<file path="src/rtl/distance_filter_bcd_pkg.sv">
// Shared types and constants for the distance filter and its BCD converter.
package distance_filter_bcd_pkg;

  localparam int BIN_W      = 16;
  localparam int BCD_DIGITS = 5;
  localparam int BCD_W      = 4 * BCD_DIGITS;
  localparam int ITER_W     = 4;   // counts the BIN_W double-dabble iterations
  localparam int STALE_W    = 32;  // wide enough for any practical timeout

  typedef enum logic [1:0] {
    ST_IDLE  = 2'd0,
    ST_LOAD  = 2'd1,
    ST_SHIFT = 2'd2,
    ST_DONE  = 2'd3
  } conv_state_t;

  // Number of clk cycles without a reading before the sensor is declared stale.
  // Never returns 0 so the saturating counter always has a reachable target.
  function automatic int unsigned timeout_cycles(input int unsigned clk_freq,
                                                 input int unsigned timeout_ms);
    int unsigned cyc;
    cyc = timeout_ms * (clk_freq / 1000);
    if (cyc == 0) cyc = 1;
    return cyc;
  endfunction

endpackage

</file>
<file path="src/rtl/distance_filter_bcd_if.sv">
// Measurement-in / filtered-result-out bundle between sensor front end,
// filter and display stage.
interface distance_filter_bcd_if;
  import distance_filter_bcd_pkg::*;

  logic [BIN_W-1:0] distance_in;
  logic             distance_in_valid;
  logic [BIN_W-1:0] avg_mm;
  logic [BCD_W-1:0] bcd;
  logic             bcd_valid;
  logic             busy;
  logic             out_of_range;
  logic             stale;

  // Producer of readings / consumer of results.
  modport master (
    output distance_in, distance_in_valid,
    input  avg_mm, bcd, bcd_valid, busy, out_of_range, stale
  );

  // The filter itself.
  modport slave (
    input  distance_in, distance_in_valid,
    output avg_mm, bcd, bcd_valid, busy, out_of_range, stale
  );
endinterface

</file>
<file path="src/rtl/distance_filter_bcd_bin2bcd_seq.sv">
// Iterative double-dabble: one bit per clock, LOAD -> 16 x SHIFT -> DONE.
module bin2bcd_seq
  import distance_filter_bcd_pkg::*;
(
  input  logic             clk,
  input  logic             rst_n,
  input  logic             i_start,
  input  logic [BIN_W-1:0] i_bin,
  output logic             o_busy,
  output logic             o_done,
  output logic [BIN_W-1:0] o_bin,
  output logic [BCD_W-1:0] o_bcd
);

  conv_state_t r_state;
  conv_state_t w_state_next;

  logic [BIN_W-1:0]  r_shift;
  logic [BIN_W-1:0]  r_value;
  logic [BCD_W-1:0]  r_acc;
  logic [ITER_W-1:0] r_iter;
  logic [BIN_W-1:0]  r_bin_out;
  logic [BCD_W-1:0]  r_bcd_out;
  logic              r_done;

  logic              w_load;
  logic              w_shift;
  logic              w_finish;
  logic [BCD_W-1:0]  w_adj;

  // Add-3 correction for every digit that will overflow past 9 after the shift.
  genvar gi;
  generate
    for (gi = 0; gi < BCD_DIGITS; gi++) begin : g_adj
      assign w_adj[4*gi +: 4] = (r_acc[4*gi +: 4] >= 4'd5) ? (r_acc[4*gi +: 4] + 4'd3)
                                                           : r_acc[4*gi +: 4];
    end
  endgenerate

  // State register; reset aborts any conversion in flight.
  always_ff @(posedge clk) begin
    if (!rst_n) r_state <= ST_IDLE;
    else        r_state <= w_state_next;
  end

  // Next-state: start is only honoured when idle.
  always_comb begin
    w_state_next = r_state;
    case (r_state)
      ST_IDLE:  if (i_start) w_state_next = ST_LOAD;
      ST_LOAD:  w_state_next = ST_SHIFT;
      ST_SHIFT: if (r_iter == ITER_W'(BIN_W - 1)) w_state_next = ST_DONE;
      ST_DONE:  w_state_next = ST_IDLE;
      default:  w_state_next = ST_IDLE;
    endcase
  end

  // Per-state datapath strobes.
  always_comb begin
    w_load   = (r_state == ST_LOAD);
    w_shift  = (r_state == ST_SHIFT);
    w_finish = (r_state == ST_DONE);
    o_busy   = (r_state != ST_IDLE);
  end

  // Datapath: capture operand, shift {bcd, bin} left, publish result with a pulse.
  always_ff @(posedge clk) begin
    if (!rst_n) begin
      r_shift   <= '0;
      r_value   <= '0;
      r_acc     <= '0;
      r_iter    <= '0;
      r_bin_out <= '0;
      r_bcd_out <= '0;
      r_done    <= 1'b0;
    end else begin
      r_done <= 1'b0;
      if (w_load) begin
        r_shift <= i_bin;
        r_value <= i_bin;
        r_acc   <= '0;
        r_iter  <= '0;
      end
      if (w_shift) begin
        r_acc   <= (w_adj << 1) | {{(BCD_W-1){1'b0}}, r_shift[BIN_W-1]};
        r_shift <= r_shift << 1;
        r_iter  <= r_iter + 1'b1;
      end
      if (w_finish) begin
        r_bin_out <= r_value;
        r_bcd_out <= r_acc;
        r_done    <= 1'b1;
      end
    end
  end

  assign o_done = r_done;
  assign o_bin  = r_bin_out;
  assign o_bcd  = r_bcd_out;

endmodule

</file>
<file path="src/rtl/distance_filter_bcd.sv">
// Range check, power-of-two moving average, stale detection, BCD output.
module distance_filter_bcd
  import distance_filter_bcd_pkg::*;
#(
  parameter int AVG_LOG2     = 2,
  parameter int MAX_VALID_MM = 4000,
  parameter int CLK_FREQ     = 50_000_000,
  parameter int TIMEOUT_MS   = 500
) (
  input  logic                 clk,
  input  logic                 rst_n,
  distance_filter_bcd_if.slave bus_if
);

  localparam int N     = 1 << AVG_LOG2;
  localparam int SUM_W = BIN_W + AVG_LOG2;
  localparam int PTR_W = (AVG_LOG2 == 0) ? 1 : AVG_LOG2;
  localparam logic [BIN_W-1:0]   MAX_MM   = BIN_W'(MAX_VALID_MM);
  localparam logic [STALE_W-1:0] TIMEOUT_CYC =
    STALE_W'(timeout_cycles(CLK_FREQ, TIMEOUT_MS));

  logic [BIN_W-1:0]   r_win [N];
  logic [SUM_W-1:0]   r_sum;
  logic [PTR_W-1:0]   r_ptr;
  logic               r_full;
  logic               r_oor;
  logic [STALE_W-1:0] r_stale_cnt;
  logic               r_stale;

  logic               w_conv_busy;
  logic               w_conv_done;
  logic [BIN_W-1:0]   w_avg_out;
  logic [BCD_W-1:0]   w_bcd_out;
  logic               w_valid;
  logic               w_in_range;
  logic               w_check;
  logic               w_accept;
  logic               w_timeout;
  logic [BIN_W-1:0]   w_old;
  logic [PTR_W-1:0]   w_ptr_inc;
  logic [SUM_W-1:0]   w_sample_ext;
  logic [BIN_W-1:0]   w_avg_in;

  assign w_valid      = bus_if.distance_in_valid;
  assign w_in_range   = (bus_if.distance_in != '0) && (bus_if.distance_in <= MAX_MM);
  // Readings arriving mid-conversion are ignored entirely (no range verdict).
  assign w_check      = w_valid && !w_conv_busy;
  assign w_accept     = w_check && w_in_range;
  assign w_old        = r_win[r_ptr];
  assign w_ptr_inc    = (AVG_LOG2 == 0) ? '0 : (r_ptr + 1'b1);
  assign w_sample_ext = SUM_W'(bus_if.distance_in);
  assign w_avg_in     = r_sum[AVG_LOG2 +: BIN_W];
  // Fires on the edge the idle counter reaches the limit; a reading on that edge wins.
  assign w_timeout    = !w_valid && (r_stale_cnt != TIMEOUT_CYC) &&
                        (r_stale_cnt + 1'b1 == TIMEOUT_CYC);

  // Window storage: prefill every slot when empty, otherwise overwrite the oldest.
  always_ff @(posedge clk) begin
    if (w_accept) begin
      for (int k = 0; k < N; k++) begin
        if (!r_full || (r_ptr == PTR_W'(k))) r_win[k] <= bus_if.distance_in;
      end
    end
  end

  // Running sum, write pointer and window-populated flag.
  always_ff @(posedge clk) begin
    if (!rst_n) begin
      r_sum  <= '0;
      r_ptr  <= '0;
      r_full <= 1'b0;
    end else if (w_accept) begin
      r_full <= 1'b1;
      if (!r_full) begin
        r_sum <= w_sample_ext << AVG_LOG2;
        r_ptr <= (AVG_LOG2 == 0) ? '0 : PTR_W'(1);
      end else begin
        r_sum <= r_sum - SUM_W'(w_old) + w_sample_ext;
        r_ptr <= w_ptr_inc;
      end
    end else if (w_timeout) begin
      r_full <= 1'b0;
    end
  end

  // Out-of-range flag reflects the last reading that was actually checked.
  always_ff @(posedge clk) begin
    if (!rst_n)       r_oor <= 1'b0;
    else if (w_check) r_oor <= !w_in_range;
  end

  // Saturating idle counter; any reading (even a dropped one) restarts it.
  always_ff @(posedge clk) begin
    if (!rst_n) begin
      r_stale_cnt <= '0;
      r_stale     <= 1'b0;
    end else if (w_valid) begin
      r_stale_cnt <= '0;
      r_stale     <= 1'b0;
    end else if (r_stale_cnt != TIMEOUT_CYC) begin
      r_stale_cnt <= r_stale_cnt + 1'b1;
      if (w_timeout) r_stale <= 1'b1;
    end
  end

  bin2bcd_seq u_bin2bcd (
    .clk     (clk),
    .rst_n   (rst_n),
    .i_start (w_accept),
    .i_bin   (w_avg_in),
    .o_busy  (w_conv_busy),
    .o_done  (w_conv_done),
    .o_bin   (w_avg_out),
    .o_bcd   (w_bcd_out)
  );

  assign bus_if.avg_mm       = w_avg_out;
  assign bus_if.bcd          = w_bcd_out;
  assign bus_if.bcd_valid    = w_conv_done;
  assign bus_if.busy         = w_conv_busy;
  assign bus_if.out_of_range = r_oor;
  assign bus_if.stale        = r_stale;

endmodule

</file>
<file path="src/flat_wrapper.sv">
// flat-port wrapper written by rule: the top's interface ports become plain ports
module distance_filter_bcd_flat import distance_filter_bcd_pkg::*;
#(
  parameter int AVG_LOG2     = 2,
  parameter int MAX_VALID_MM = 4000,
  parameter int CLK_FREQ     = 50_000_000,
  parameter int TIMEOUT_MS   = 500
)
  (clk, rst_n, bus_if_distance_in, bus_if_distance_in_valid, bus_if_avg_mm, bus_if_bcd, bus_if_bcd_valid, bus_if_busy, bus_if_out_of_range, bus_if_stale);
  distance_filter_bcd_if bus_if_i ();
  input  logic clk;
  input  logic rst_n;
  input wire logic [$bits(bus_if_i.distance_in)-1:0] bus_if_distance_in;
  input wire logic [$bits(bus_if_i.distance_in_valid)-1:0] bus_if_distance_in_valid;
  output wire logic [$bits(bus_if_i.avg_mm)-1:0] bus_if_avg_mm;
  output wire logic [$bits(bus_if_i.bcd)-1:0] bus_if_bcd;
  output wire logic [$bits(bus_if_i.bcd_valid)-1:0] bus_if_bcd_valid;
  output wire logic [$bits(bus_if_i.busy)-1:0] bus_if_busy;
  output wire logic [$bits(bus_if_i.out_of_range)-1:0] bus_if_out_of_range;
  output wire logic [$bits(bus_if_i.stale)-1:0] bus_if_stale;
  assign bus_if_i.distance_in = bus_if_distance_in;
  assign bus_if_i.distance_in_valid = bus_if_distance_in_valid;
  assign bus_if_avg_mm = bus_if_i.avg_mm;
  assign bus_if_bcd = bus_if_i.bcd;
  assign bus_if_bcd_valid = bus_if_i.bcd_valid;
  assign bus_if_busy = bus_if_i.busy;
  assign bus_if_out_of_range = bus_if_i.out_of_range;
  assign bus_if_stale = bus_if_i.stale;
  distance_filter_bcd #(.AVG_LOG2(AVG_LOG2), .MAX_VALID_MM(MAX_VALID_MM), .CLK_FREQ(CLK_FREQ), .TIMEOUT_MS(TIMEOUT_MS)) u_core (.clk(clk), .rst_n(rst_n), .bus_if(bus_if_i));
endmodule
</file>
<file path="config.mk">
export PLATFORM = ihp-sg13g2
export DESIGN_NAME = distance_filter_bcd_flat
export DESIGN_NICKNAME = d
export VERILOG_FILES = /design/src/rtl/distance_filter_bcd_pkg.sv /design/src/rtl/distance_filter_bcd_if.sv /design/src/rtl/distance_filter_bcd_bin2bcd_seq.sv /design/src/rtl/distance_filter_bcd.sv /design/src/flat_wrapper.sv
export SDC_FILE = /design/constraint.sdc
export NUM_CORES = 1
export LEC_CHECK = 0
export ABC_CLOCK_PERIOD_IN_PS = 2500
export BUFFER_PORTS_ARGS = -buffer_cell sg13g2_buf_2
export CAP_MARGIN = 30
export CELL_PAD_IN_SITES_DETAIL_PLACEMENT = 2
export CELL_PAD_IN_SITES_GLOBAL_PLACEMENT = 2
export CORE_UTILIZATION = 38
export CTS_BUF_LIST = sg13g2_buf_16
export DETAILED_ROUTE_END_ITERATION = 16
export PLACE_DENSITY = 0.88
export SYNTH_ARGS = -nofsm -noshare
export SYNTH_HDL_FRONTEND = slang
export SYNTH_HIERARCHICAL = 1
export SYNTH_SLANG_ARGS = --single-unit
</file>
<file path="constraint.sdc">
create_clock -name clk -period 2.5 [get_ports clk]
set_input_delay 0.25 -clock clk [delete_from_list [all_inputs] [get_ports clk]]
set_output_delay 0.25 -clock clk [all_outputs]
set_load 0.02 [all_outputs]
</file>
==> reports/metrics.json, run 1 <==
{
  "failed_checks": {"value": "negative setup slack"},
  "multiInputGateArea": {"value": 10230, "unit": "um^2"},
  "clock_latency_on_the_worst_skew_pair": {"value": 0.25, "unit": "ns"},
  "ios": {"value": 59},
  "rsz0062_at_grt": {"value": "true"},
  "die_w": {"value": 276.7, "unit": "um"},
  "routed_length_on_metal2": {"value": 27960, "unit": "um"},
  "outcome": {"value": "complete, but fails checks"},
  "cts_sinks": {"value": 216},
  "grt_max_degree": {"value": 9},
  "worst-path-max-fanout": {"value": 8},
  "drt_pass1_iterations": {"value": 4},
  "worst_ep_required": {"value": 2.62, "unit": "ns"},
  "syn_to_final_growth": {"value": 17.50, "unit": "%"},
  "proportion_of_power_drawn_by_flip_flops_and_latches": {"value": 55.7, "unit": "%"},
  "crit_buf_inv": {"value": 5},
  "start_to_end_type_of_the_worst_setup_path": {"value": "reg2reg"},
  "ys_ff_latch": {"value": 216},
  "p_clk_share": {"value": 33.0, "unit": "%"},
  "final-instance-count-excl-fill": {"value": 1737},
  "die_area": {"value": 76580, "unit": "um^2"},
  "layout_setup_ws": {"value": -0.1315, "unit": "ns"},
  "dr_wl_metal4": {"value": 474, "unit": "um"},
  "critical_path.most_common_cell": {"value": "sg13g2_a221oi_1"},
  "timing.final.setup_violations": {"value": 5},
  "timing_hold_violations_final": {"value": 0},
  "dp_slack": {"value": -0.1713, "unit": "ns"},
  "cp_num_cells": {"value": 18},
  "first_global_vias": {"value": 11200},
  "tap_cells": {"value": 0},
  "clock.fmax": {"value": 380.0, "unit": "MHz"},
  "post-route-drc-count": {"value": 0},
  "power_report.internal_total": {"value": 7.275, "unit": "mW"},
  "post_synthesis_average_cell_area": {"value": 16.18, "unit": "um^2"},
  "finalWeightedCongestion": {"value": 0.4808},
  "route.metal3.wl": {"value": 20060, "unit": "um"},
  "cp_cell_sequence": {"value": "buf_8, mux4_1, or2_1, a221oi_1, buf_1, nor2_1, a21oi_2, a22oi_1, buf_8, a221oi_1, buf_1, nand3_1, and3_1, a221oi_1, nor4_2, buf_2, mux2_1, o21ai_1"},
  "synth_compound_area_share": {"value": 13.54, "unit": "%"},
  "timing.final.max_slew_violations": {"value": 0},
  "endpoint_kind": {"value": "flop"},
  "grt_antenna_before_repair": {"value": 0},
  "initial_core_util": {"value": 38.62, "unit": "%"},
  "fraction_of_the_mapped_netlist_area_in_simple_logic_gates": {"value": 20.76, "unit": "%"},
  "floorplan.core_area": {"value": 57500, "unit": "um^2"},
  "diodes": {"value": 0},
  "max_cap_violations": {"value": 0},
  "cts_tree": {"value": "built"},
  "muxShareOfSynthArea": {"value": 5.769, "unit": "%"},
  "ff2ff_setup_slack": {"value": -0.13, "unit": "ns"},
  "combinationalPowerShare": {"value": 11.3, "unit": "%"},
  "nets": {"value": 1757},
  "setup.worst_path.start_class": {"value": "flop"},
  "netSwitchingFraction": {"value": 19.02, "unit": "%"},
  "mappedNetlistArea": {"value": 22200, "unit": "um^2"},
  "ys_warn_count": {"value": 5},
  "post-route-util": {"value": 45.38, "unit": "%"},
  "max_fanout_violation_count": {"value": 0},
  "area.sequential": {"value": 10590, "unit": "um^2"},
  "crit_path_top_delay_cell": {"value": "sg13g2_a221oi_1"},
  "clock_path_buffers": {"value": 3},
  "num_rows": {"value": 63},
  "power.density_cell_area": {"value": 344.4, "unit": "nW/um^2"},
  "cts_max_level": {"value": 2},
  "headroom_to_the_max_slew_limit": {"value": 86.49, "unit": "%"},
  "most_used_flip_flop_cell_after_synthesis": {"value": "sg13g2_dfrbpq_1"},
  "yosys.area_share.xor_xnor": {"value": 5.753, "unit": "%"},
  "static-leakage-power": {"value": 2046, "unit": "nW"},
  "avgRoutedWirePerCell": {"value": 27.92, "unit": "um"},
  "finClkSkew": {"value": 0.008251, "unit": "ns"},
  "grt_first_pass_wirelength": {"value": 76440, "unit": "um"},
  "power.ir.vdd_worst": {"value": 8139, "unit": "uV"},
  "globalRouteOverflowTotal": {"value": 0},
  "chipHeight": {"value": 276.7, "unit": "um"},
  "tightestPinTransition": {"value": 0.3388, "unit": "ns"},
  "ctsHoldBuffers": {"value": 0},
  "wl": {"value": 48500, "unit": "um"},
  "seq_area_frac_synth": {"value": 47.66, "unit": "%"},
  "drtAntennaViolNets": {"value": 0},
  "place_inst": {"value": 1681},
  "cpLargestDelayFamily": {"value": "compound AO/OA/AOI/OAI gates"},
  "worst_ep_arrival_time": {"value": 2.76, "unit": "ns"},
  "crit-reg2reg-capture": {"value": "u_core/r_sum[17]"},
  "drtIter0Drc": {"value": 396},
  "drt-vias-per-instance": {"value": 5.956},
  "final.setup.tns": {"value": -0.4487, "unit": "ns"},
  "switching_power_total": {"value": 1.709, "unit": "mW"},
  "period_minus_ws_final": {"value": 2.632, "unit": "ns"},
  "track_usage": {"value": 8.208, "unit": "%"},
  "drive_gt1_share": {"value": 7.657, "unit": "%"},
  "min_path_type": {"value": "in2reg"},
  "vias": {"value": 10350},
  "synth_comb_area_leader": {"value": "simple AND/OR/NAND/NOR gates"},
  "cts_inserted_buffers": {"value": 32},
  "port_buf_inserts": {"value": 58},
  "endpoint": {"value": "u_core/r_sum[17]"},
  "synth.lib_cells_used.distinct": {"value": 38},
  "r2r.worst_path.cells": {"value": 18},
  "final_min_period_over_clock_period": {"value": 105.3, "unit": "%"},
  "cp_slowest_stage_delay": {"value": 0.27, "unit": "ns"},
  "cts.root.buffer_cell": {"value": "sg13g2_buf_16"},
  "dpl.hpwl": {"value": 36670, "unit": "um"},
  "final.fill_count": {"value": 3782},
  "cts.clk_slew.worst_paths": {"value": 0.03, "unit": "ns"},
  "postSynthCellCount": {"value": 1372}
}
## cells in the final DEF (no fill, tap or decap), types with 4 or more instances in the layout
| cell | count |
|---|---|
| sg13g2_dfrbpq_1 | 214 |
| sg13g2_mux4_1 | 16 |
| sg13g2_nor3_1 | 22 |
| sg13g2_buf_2 | 65 |
| sg13g2_xor2_1 | 23 |
| sg13g2_nor4_1 | 11 |
| sg13g2_nand2b_1 | 16 |
| sg13g2_nor2_1 | 122 |
| sg13g2_and2_1 | 39 |
| sg13g2_and3_1 | 10 |
| sg13g2_buf_8 | 4 |
| sg13g2_nand2_1 | 143 |
| sg13g2_a21oi_2 | 9 |
| sg13g2_nand3_1 | 65 |
| sg13g2_buf_1 | 166 |
| sg13g2_nor2_2 | 4 |
| sg13g2_tiehi | 216 |
| sg13g2_mux2_1 | 37 |
| sg13g2_a22oi_1 | 37 |
| sg13g2_buf_16 | 33 |
| sg13g2_or4_1 | 4 |
| sg13g2_inv_1 | 50 |
| sg13g2_nand4_1 | 20 |
| sg13g2_or2_1 | 14 |
| sg13g2_a21oi_1 | 120 |
| sg13g2_or3_1 | 4 |
| sg13g2_and4_1 | 8 |
| sg13g2_a21o_1 | 17 |
| sg13g2_o21ai_1 | 112 |
| sg13g2_nor2b_1 | 38 |
| sg13g2_xnor2_1 | 65 |
| sg13g2_a221oi_1 | 12 |
## cells by family after synthesis
group / Yosys count
flops: 216
simple gates: 534
buf+inv: 171
xor+xnor: 88
other cells: 2
mux: 53
compound gates: 308
## Yosys cell counts, drive strengths merged, types with 20 or more instances
master	number	area, um^2
a21oi	129	1187
a22oi	37	401.4
and2	40	362.9
buf	120	1149
dfrbpq	216	10580
inv	51	283.0
mux2	37	671.3
nand2	146	1063
nand3	65	589.7
nand4	20	217.7
nor2	126	925.3
nor2b	38	344.7
nor3	23	215.9
o21ai	112	1016
xnor2	65	943.5
xor2	23	333.8
## power by group through the flow
| stage | Clock (mW) | Combinational [mW] | Sequential [mW] |
|---|---|---|---|
| 4_1_cts | 3.00 | 0.944 | 5.01 |
| 3_3_place_gp | 0 | 0.862 | 5.04 |
| 5_1_grt | 3.13 | 1.12 | 5.02 |
| 2_1_floorplan | 0 | 0.685 | 5.01 |
| 3_5_place_dp | 0 | 0.905 | 5.05 |
| 6_report | 2.97 | 1.01 | 5.01 |
## final cells by class
type	instances	area share [%]
Sequential cell	216	40.57
Tie cell	216	6.008
Clock buffer	33	5.737
Timing Repair Buffer	238	7.406
Multi-Input combinational cell	983	39.19
Inverter	51	1.085
## how the worst min path moves through the flow
stage,slack (ns),depth (start not counted),to,start
2_1_floorplan,0.25,1,u_core/r_win[1][12],u_core/r_win[1][12]
3_3_place_gp,0.27,1,u_core/r_win[2][13],u_core/r_win[2][13]
3_5_place_dp,0.27,1,u_core/r_win[1][12],u_core/r_win[1][12]
6_report,0.24,2,u_core/r_win[3][1],bus_if_distance_in[1]
5_1_grt,0.22,2,u_core/r_win[3][1],bus_if_distance_in[1]
4_1_cts,0.21,2,u_core/r_win[3][1],bus_if_distance_in[1]
## through the flow
| step | hold slack [ns] | power, mW | instance area (um^2) |
|---|---|---|---|
| 2_1_floorplan | 0.2541 | 5.695 | 23760 |
| 3_3_place_gp | 0.2652 | 5.904 | 24330 |
| 3_5_place_dp | 0.2697 | 5.951 | 24330 |
| 4_1_cts | 0.2050 | 8.949 | 25930 |
| 5_1_grt | 0.2188 | 9.265 | 26090 |
| 6_report | 0.2431 | 8.986 | 26090 |
## layer usage
metal   GRT usage (%)  vias up  share of wire (%)
Metal1              -     5401                  -
Metal2          21.43     4844                 58
Metal5              0        -                  0
Metal4        0.02810        0               0.98
Metal3          12.30      101                 41
## flip-flops by register name, summed over array words and instances, names as in the netlist, 2 cells and up, named ones only
register                  count
u_core/u_bin2bcd/o_bin       16
u_core/r_win                 64
u_core/u_bin2bcd/r_iter       4
u_core/u_bin2bcd/r_state      2
u_core/r_sum                 18
u_core/u_bin2bcd/r_value     16
u_core/r_ptr                  2
u_core/u_bin2bcd/o_bcd       20
u_core/u_bin2bcd/r_acc       20
u_core/u_bin2bcd/r_shift     16
u_core/r_stale_cnt           32
## repair_timing
action                                  in CTS  in global routing
endpoints found under the setup margin       6                 11
resized for setup                            9                 13
pin swaps                                   19                 26
setup buffers                               10                 15
Power figures use the tool's default switching activity.
==> run 2: changes to the inputs <==
RECOVER_POWER = 25   (was unset)
==> reports/metrics.json, run 2 (synthesis gave the netlist of run 1 again) <==
{
  "most-common-layout-cells": {"value": "sg13g2_tiehi, sg13g2_dfrbpq_1, sg13g2_buf_1"},
  "worst-path-max-fanout": {"value": 8},
  "ios": {"value": 59},
  "area.sequential": {"value": 10590, "unit": "um^2"},
  "largest_reg_flops": {"value": 64},
  "nets": {"value": 1757},
  "largest_registers": {"value": "u_core/r_win: 64 flops, u_core/r_stale_cnt: 32 flops"},
  "multiInputGateArea": {"value": 10230, "unit": "um^2"},
  "die_w": {"value": 276.7, "unit": "um"},
  "drt_pass1_iterations": {"value": 4},
  "die_area": {"value": 76580, "unit": "um^2"},
  "globalRouteOverflowTotal": {"value": 0},
  "failed_checks": {"value": "negative setup slack"},
  "drtAntennaViolNets": {"value": 0},
  "p_clk_share": {"value": 33.0, "unit": "%"},
  "post-route-util": {"value": 45.24, "unit": "%"},
  "rsz0062_at_grt": {"value": "true"},
  "ff2ff_setup_slack": {"value": -0.13, "unit": "ns"},
  "post-layout-total-power": {"value": 8.985, "unit": "mW"},
  "r2r.worst_path.cells": {"value": 18},
  "crit-reg2reg-capture": {"value": "u_core/r_sum[17]"},
  "wl": {"value": 48480, "unit": "um"},
  "cts.clk_slew.worst_paths": {"value": 0.03, "unit": "ns"},
  "tightestPinTransition": {"value": 0.3388, "unit": "ns"},
  "first_global_vias": {"value": 11200},
  "headroom_to_the_max_slew_limit": {"value": 86.49, "unit": "%"},
  "dpl.hpwl": {"value": 36670, "unit": "um"},
  "floorplan.core_area": {"value": 57500, "unit": "um^2"},
  "post-route-drc-count": {"value": 0},
  "diodes": {"value": 0},
  "cts_tree": {"value": "built"},
  "final.fill_count": {"value": 3798},
  "ctsHoldBuffers": {"value": 0},
  "final.setup.tns": {"value": -0.4520, "unit": "ns"},
  "timing_hold_violations_final": {"value": 0},
  "worst_ep_arrival_time": {"value": 2.76, "unit": "ns"},
  "endpoint_kind": {"value": "flop"},
  "finalWeightedCongestion": {"value": 0.4808},
  "power.density_cell_area": {"value": 345.4, "unit": "nW/um^2"},
  "drt-vias-per-instance": {"value": 5.959},
  "grt_first_pass_wirelength": {"value": 76440, "unit": "um"},
  "period_minus_ws_final": {"value": 2.633, "unit": "ns"},
  "switching_power_total": {"value": 1.708, "unit": "mW"},
  "final_min_period_over_clock_period": {"value": 105.3, "unit": "%"},
  "post-route-cell-area": {"value": 26010, "unit": "um^2"},
  "timing.final.setup_violations": {"value": 5},
  "setup.worst_path.start_class": {"value": "flop"},
  "clock.fmax": {"value": 379.9, "unit": "MHz"},
  "dp_slack": {"value": -0.1713, "unit": "ns"},
  "place_inst": {"value": 1681},
  "placedInstanceArea": {"value": 24330, "unit": "um^2"},
  "registers.top_by_ff_count": {"value": "u_core/r_win"},
  "min_path_type": {"value": "in2reg"},
  "syn_to_final_growth": {"value": 17.14, "unit": "%"},
  "layout.cells.most_common": {"value": "sg13g2_tiehi"},
  "port_buf_inserts": {"value": 58},
  "cts_max_level": {"value": 2},
  "clock_path_buffers": {"value": 3},
  "power.ir.vdd_worst": {"value": 8140, "unit": "uV"},
  "chipHeight": {"value": 276.7, "unit": "um"},
  "timing.final.max_slew_violations": {"value": 0},
  "finClkSkew": {"value": 0.008276, "unit": "ns"},
  "max_fanout_violation_count": {"value": 0},
  "cts_sinks": {"value": 216},
  "power_report.internal_total": {"value": 7.274, "unit": "mW"},
  "avgRoutedWirePerCell": {"value": 27.91, "unit": "um"},
  "combinationalPowerShare": {"value": 11.3, "unit": "%"},
  "proportion_of_power_drawn_by_flip_flops_and_latches": {"value": 55.7, "unit": "%"},
  "tap_cells": {"value": 0},
  "num_rows": {"value": 63},
  "final-instance-count-excl-fill": {"value": 1737},
  "grt_max_degree": {"value": 9},
  "outcome": {"value": "complete, but fails checks"},
  "netSwitchingFraction": {"value": 19.01, "unit": "%"},
  "max_cap_violations": {"value": 0},
  "whs": {"value": 0.2432, "unit": "ns"},
  "static-leakage-power": {"value": 2046, "unit": "nW"},
  "layout_setup_ws": {"value": -0.1325, "unit": "ns"},
  "worst_ep_required": {"value": 2.62, "unit": "ns"},
  "track_usage": {"value": 8.208, "unit": "%"},
  "vias": {"value": 10350},
  "cts.root.buffer_cell": {"value": "sg13g2_buf_16"},
  "clock_latency_on_the_worst_skew_pair": {"value": 0.25, "unit": "ns"},
  "drtIter0Drc": {"value": 397},
  "cts_inserted_buffers": {"value": 32},
  "start_to_end_type_of_the_worst_setup_path": {"value": "reg2reg"},
  "grt_antenna_before_repair": {"value": 0},
  "drive_gt1_share": {"value": 5.239, "unit": "%"},
  "endpoint": {"value": "u_core/r_sum[17]"},
  "initial_core_util": {"value": 38.62, "unit": "%"}
}
[run 2: changes by cell type in the layout (fill, tap and decap cells not counted)]
cell / delta
sg13g2_buf_1: +41
sg13g2_buf_2: -41
sg13g2_inv_1: +1
sg13g2_inv_4: -1
[run 2: area by class of cell]
type | instances | share of cell area (%)
sequential | 216 | 40.69
multi-input combinational | 983 | 39.31
timing repair buffer | 238 | 7.143
tie | 216 | 6.027
clock buffer | 33 | 5.755
inverter | 51 | 1.067
[run 2: worst max-delay path, stage by stage (launching register included)]
cell and delay, ns:
sg13g2_dfrbpq_2 0.19, sg13g2_buf_8 0.09, sg13g2_mux4_1 0.25, sg13g2_or2_1 0.14, sg13g2_a221oi_1 0.27, sg13g2_buf_1 0.14
sg13g2_nor2_1 0.05, sg13g2_a21oi_2 0.08, sg13g2_a22oi_1 0.10, sg13g2_buf_8 0.11, sg13g2_a221oi_1 0.22, sg13g2_buf_1 0.13
sg13g2_nand3_1 0.11, sg13g2_and3_1 0.12, sg13g2_a221oi_1 0.12, sg13g2_nor4_2 0.08, sg13g2_buf_2 0.11, sg13g2_mux2_1 0.13
sg13g2_o21ai_1 0.08
[run 2: power by group through the flow]
stage | clock network [mW] | logic [mW] | registers (mW)
after global placement | 0 | 0.862 | 5.04
after CTS | 3.00 | 0.944 | 5.01
after global routing | 3.13 | 1.11 | 5.02
after detailed placement | 0 | 0.905 | 5.05
after floorplan | 0 | 0.685 | 5.01
final | 2.96 | 1.01 | 5.01
[run 2: worst min-delay path by stage]
stage                                      from                   to  slack (ns)  cells past startpoint
after global routing      bus_if_distance_in[1]   u_core/r_win[3][1]        0.22                      2
after CTS                 bus_if_distance_in[1]   u_core/r_win[3][1]        0.21                      2
after floorplan             u_core/r_win[1][12]  u_core/r_win[1][12]        0.25                      1
after global placement      u_core/r_win[2][13]  u_core/r_win[2][13]        0.27                      1
after detailed placement    u_core/r_win[1][12]  u_core/r_win[1][12]        0.27                      1
final                     bus_if_distance_in[1]   u_core/r_win[3][1]        0.24                      2
[run 2: what timing repair did]
| action | CTS | global route |
|---|---|---|
| resized for setup | 9 | 13 |
| setup buffers | 10 | 15 |
| pin swaps | 19 | 26 |
| setup endpoints to repair | 6 | 11 |
[run 2: per-layer routing]
metal	GRT usage, %	vias up	routed length (um)	part of all wire [%]
Metal3	12.30	87	20070	41
Metal2	21.43	4865	27970	58
Metal5	0	-	0	0
Metal4	0.02810	0	438	0.90
Metal1	-	5399	-	-
==> run 3: changes to the inputs <==
CORE_MARGIN = 22   (was unset)
==> reports/metrics.json, run 3 (synthesis gave the netlist of run 1 again) <==
{
  "die_w": {"value": 285.7, "unit": "um"},
  "crit-reg2reg-capture": {"value": "u_core/r_sum[15]"},
  "final.fill_count": {"value": 3756},
  "cp_cell_sequence": {"value": "buf_8, mux4_1, xnor2_1, o21ai_1, nand3_1, o21ai_1, a22oi_1, buf_4, a221oi_1, buf_2, nand3_1, and3_2, buf_2, and4_1, nor4_2, a21oi_1, or3_1"},
  "drtIter0Drc": {"value": 447},
  "grt_first_pass_wirelength": {"value": 76310, "unit": "um"},
  "hold_path_end": {"value": "u_core/r_win[3][1]"},
  "drtAntennaViolNets": {"value": 0},
  "largest_registers": {"value": "u_core/r_win: 64 flops, u_core/r_stale_cnt: 32 flops"},
  "finalWeightedCongestion": {"value": 0.4786},
  "timing.final.setup_violations": {"value": 6},
  "worst-path-max-fanout": {"value": 5},
  "power.density_cell_area": {"value": 345.9, "unit": "nW/um^2"},
  "largest_reg_flops": {"value": 64},
  "ff2ff_setup_slack": {"value": -0.14, "unit": "ns"},
  "endpoint_kind": {"value": "flop"},
  "rsz0062_at_grt": {"value": "true"},
  "floorplan.core_area": {"value": 57500, "unit": "um^2"},
  "cts_max_level": {"value": 2},
  "hold_start": {"value": "bus_if_distance_in[1]"},
  "r2r.worst_path.cells": {"value": 17},
  "max_fanout_violation_count": {"value": 0},
  "finClkSkew": {"value": 0.004403, "unit": "ns"},
  "static-leakage-power": {"value": 2048, "unit": "nW"},
  "dpl.hpwl": {"value": 36900, "unit": "um"},
  "vias": {"value": 10510},
  "die_area": {"value": 81640, "unit": "um^2"},
  "grt_max_degree": {"value": 9},
  "multiInputGateArea": {"value": 10260, "unit": "um^2"},
  "port_buf_inserts": {"value": 58},
  "cp_slowest_stage_delay": {"value": 0.29, "unit": "ns"},
  "start_to_end_type_of_the_worst_setup_path": {"value": "reg2reg"},
  "worst_ep_required": {"value": 2.64, "unit": "ns"},
  "post-route-drc-count": {"value": 0},
  "headroom_to_the_max_slew_limit": {"value": 87.41, "unit": "%"},
  "tap_cells": {"value": 0},
  "most-common-layout-cells": {"value": "sg13g2_tiehi, sg13g2_dfrbpq_1, sg13g2_buf_1"},
  "syn_to_final_growth": {"value": 17.46, "unit": "%"},
  "registers.top_by_ff_count": {"value": "u_core/r_win"},
  "failed_checks": {"value": "negative setup slack"},
  "initial_core_util": {"value": 38.62, "unit": "%"},
  "drt_pass1_iterations": {"value": 5},
  "clock_latency_on_the_worst_skew_pair": {"value": 0.26, "unit": "ns"},
  "whs": {"value": 0.2460, "unit": "ns"},
  "tightestPinTransition": {"value": 0.3157, "unit": "ns"},
  "globalRouteOverflowTotal": {"value": 0},
  "timing.final.max_slew_violations": {"value": 0},
  "wl": {"value": 50150, "unit": "um"},
  "crit_path_top_delay_cell": {"value": "sg13g2_mux4_1"},
  "cts.clk_slew.worst_paths": {"value": 0.03, "unit": "ns"},
  "first_global_vias": {"value": 11200},
  "clock.fmax": {"value": 378.1, "unit": "MHz"},
  "ios": {"value": 59},
  "cts.root.buffer_cell": {"value": "sg13g2_buf_16"},
  "cts_tree": {"value": "built"},
  "clock_path_buffers": {"value": 3},
  "area.sequential": {"value": 10590, "unit": "um^2"},
  "cts_inserted_buffers": {"value": 32},
  "period_minus_ws_final": {"value": 2.645, "unit": "ns"},
  "chipHeight": {"value": 285.7, "unit": "um"},
  "outcome": {"value": "complete, but fails checks"},
  "track_usage": {"value": 7.718, "unit": "%"},
  "timing_hold_violations_final": {"value": 0},
  "drt-vias-per-instance": {"value": 6.041},
  "final_min_period_over_clock_period": {"value": 105.8, "unit": "%"},
  "cts_sinks": {"value": 216},
  "layout_setup_ws": {"value": -0.1445, "unit": "ns"},
  "nets": {"value": 1760},
  "layout.cells.most_common": {"value": "sg13g2_tiehi"},
  "setup.worst_path.start_class": {"value": "flop"},
  "min_path_type": {"value": "in2reg"},
  "drive_gt1_share": {"value": 5.805, "unit": "%"},
  "power.ir.vdd_worst": {"value": 12680, "unit": "uV"},
  "post-route-cell-area": {"value": 26080, "unit": "um^2"},
  "grt_antenna_before_repair": {"value": 0},
  "num_rows": {"value": 63},
  "min_delay_path_depth": {"value": 2},
  "placedInstanceArea": {"value": 24320, "unit": "um^2"},
  "diodes": {"value": 0},
  "max_cap_violations": {"value": 0},
  "avgRoutedWirePerCell": {"value": 28.82, "unit": "um"},
  "worst_ep_arrival_time": {"value": 2.78, "unit": "ns"}
}
## run 3: cell types whose count changed in the layout (fill, tap and decap cells not counted), moves of 3 or more
cell,change
sg13g2_nor4_2,+3
sg13g2_buf_1,-4
sg13g2_buf_2,+7
sg13g2_nor4_1,-3
## run 3: through the flow
stage	util [%]	power (mW)	cells	setup TNS, ns	worst slack (ns)
floorplan	-	5.695	1586	0	0.02665
global placement	42.30	5.898	1678	-0.1103	-0.08168
detailed placement	42.30	5.947	1678	-0.7013	-0.2040
CTS	45.18	8.951	1725	0	0.005241
global route	45.36	9.283	1740	-2.177	-0.3161
finish	45.36	9.022	1740	-0.6362	-0.1445
## run 3: how the worst max path moves through the flow
stage	cells after the start	to	startpoint	slack [ns]
after global placement	14	u_core/r_sum[17]	flop	-0.08
after CTS	16	u_core/r_sum[10]	flop	0.005
after global routing	17	u_core/r_sum[15]	flop	-0.32
final	17	u_core/r_sum[15]	flop	-0.14
after detailed placement	14	u_core/r_sum[17]	flop	-0.20
after floorplan	18	u_core/r_full	u_core/r_stale_cnt[0]	0.03
## run 3: power by group
| group | switching (mW) | total, mW | internal [mW] |
|---|---|---|---|
| registers | 0.0821 | 5.01 | 4.93 |
| clock network | 1.05 | 2.97 | 1.92 |
| logic | 0.615 | 1.04 | 0.421 |
| total | 1.75 | 9.02 | 7.27 |
## run 3: cell type report
| cell class | instances | share of cell area [%] |
|---|---|---|
| multi-input cells | 983 | 39.34 |
| repair buffers | 241 | 7.256 |
| flip-flops and latches | 216 | 40.59 |
| inverters | 51 | 1.064 |
| tie cells | 216 | 6.010 |
| clock buffers | 33 | 5.739 |
## run 3: repair_timing
action / in CTS / in global routing
setup endpoints to repair: 6 / 8
hold buffers: 0 / 0
pin swaps: 9 / 20
hold endpoints to repair: 0 / 0
setup buffers: 14 / 15
gates resized for setup: 8 / 16
## run 3: worst max-delay path, delay by kind of cell, from the launching register on
family,cells,cell delay (ns)
flops,1,0.20
mux,1,0.29
xor+xnor,1,0.15
simple gates,6,0.87
compound gates,5,0.58
buf+inv,4,0.43
## run 3: layer usage
metal / global-route usage [%] / wire [um] / vias to the layer above
Metal1: - / - / 5413
Metal3: 11.54 / 20450 / 171
Metal4: 0 / 1278 / 0
Metal5: 0 / 0 / -
Metal2: 20.27 / 28420 / 4927
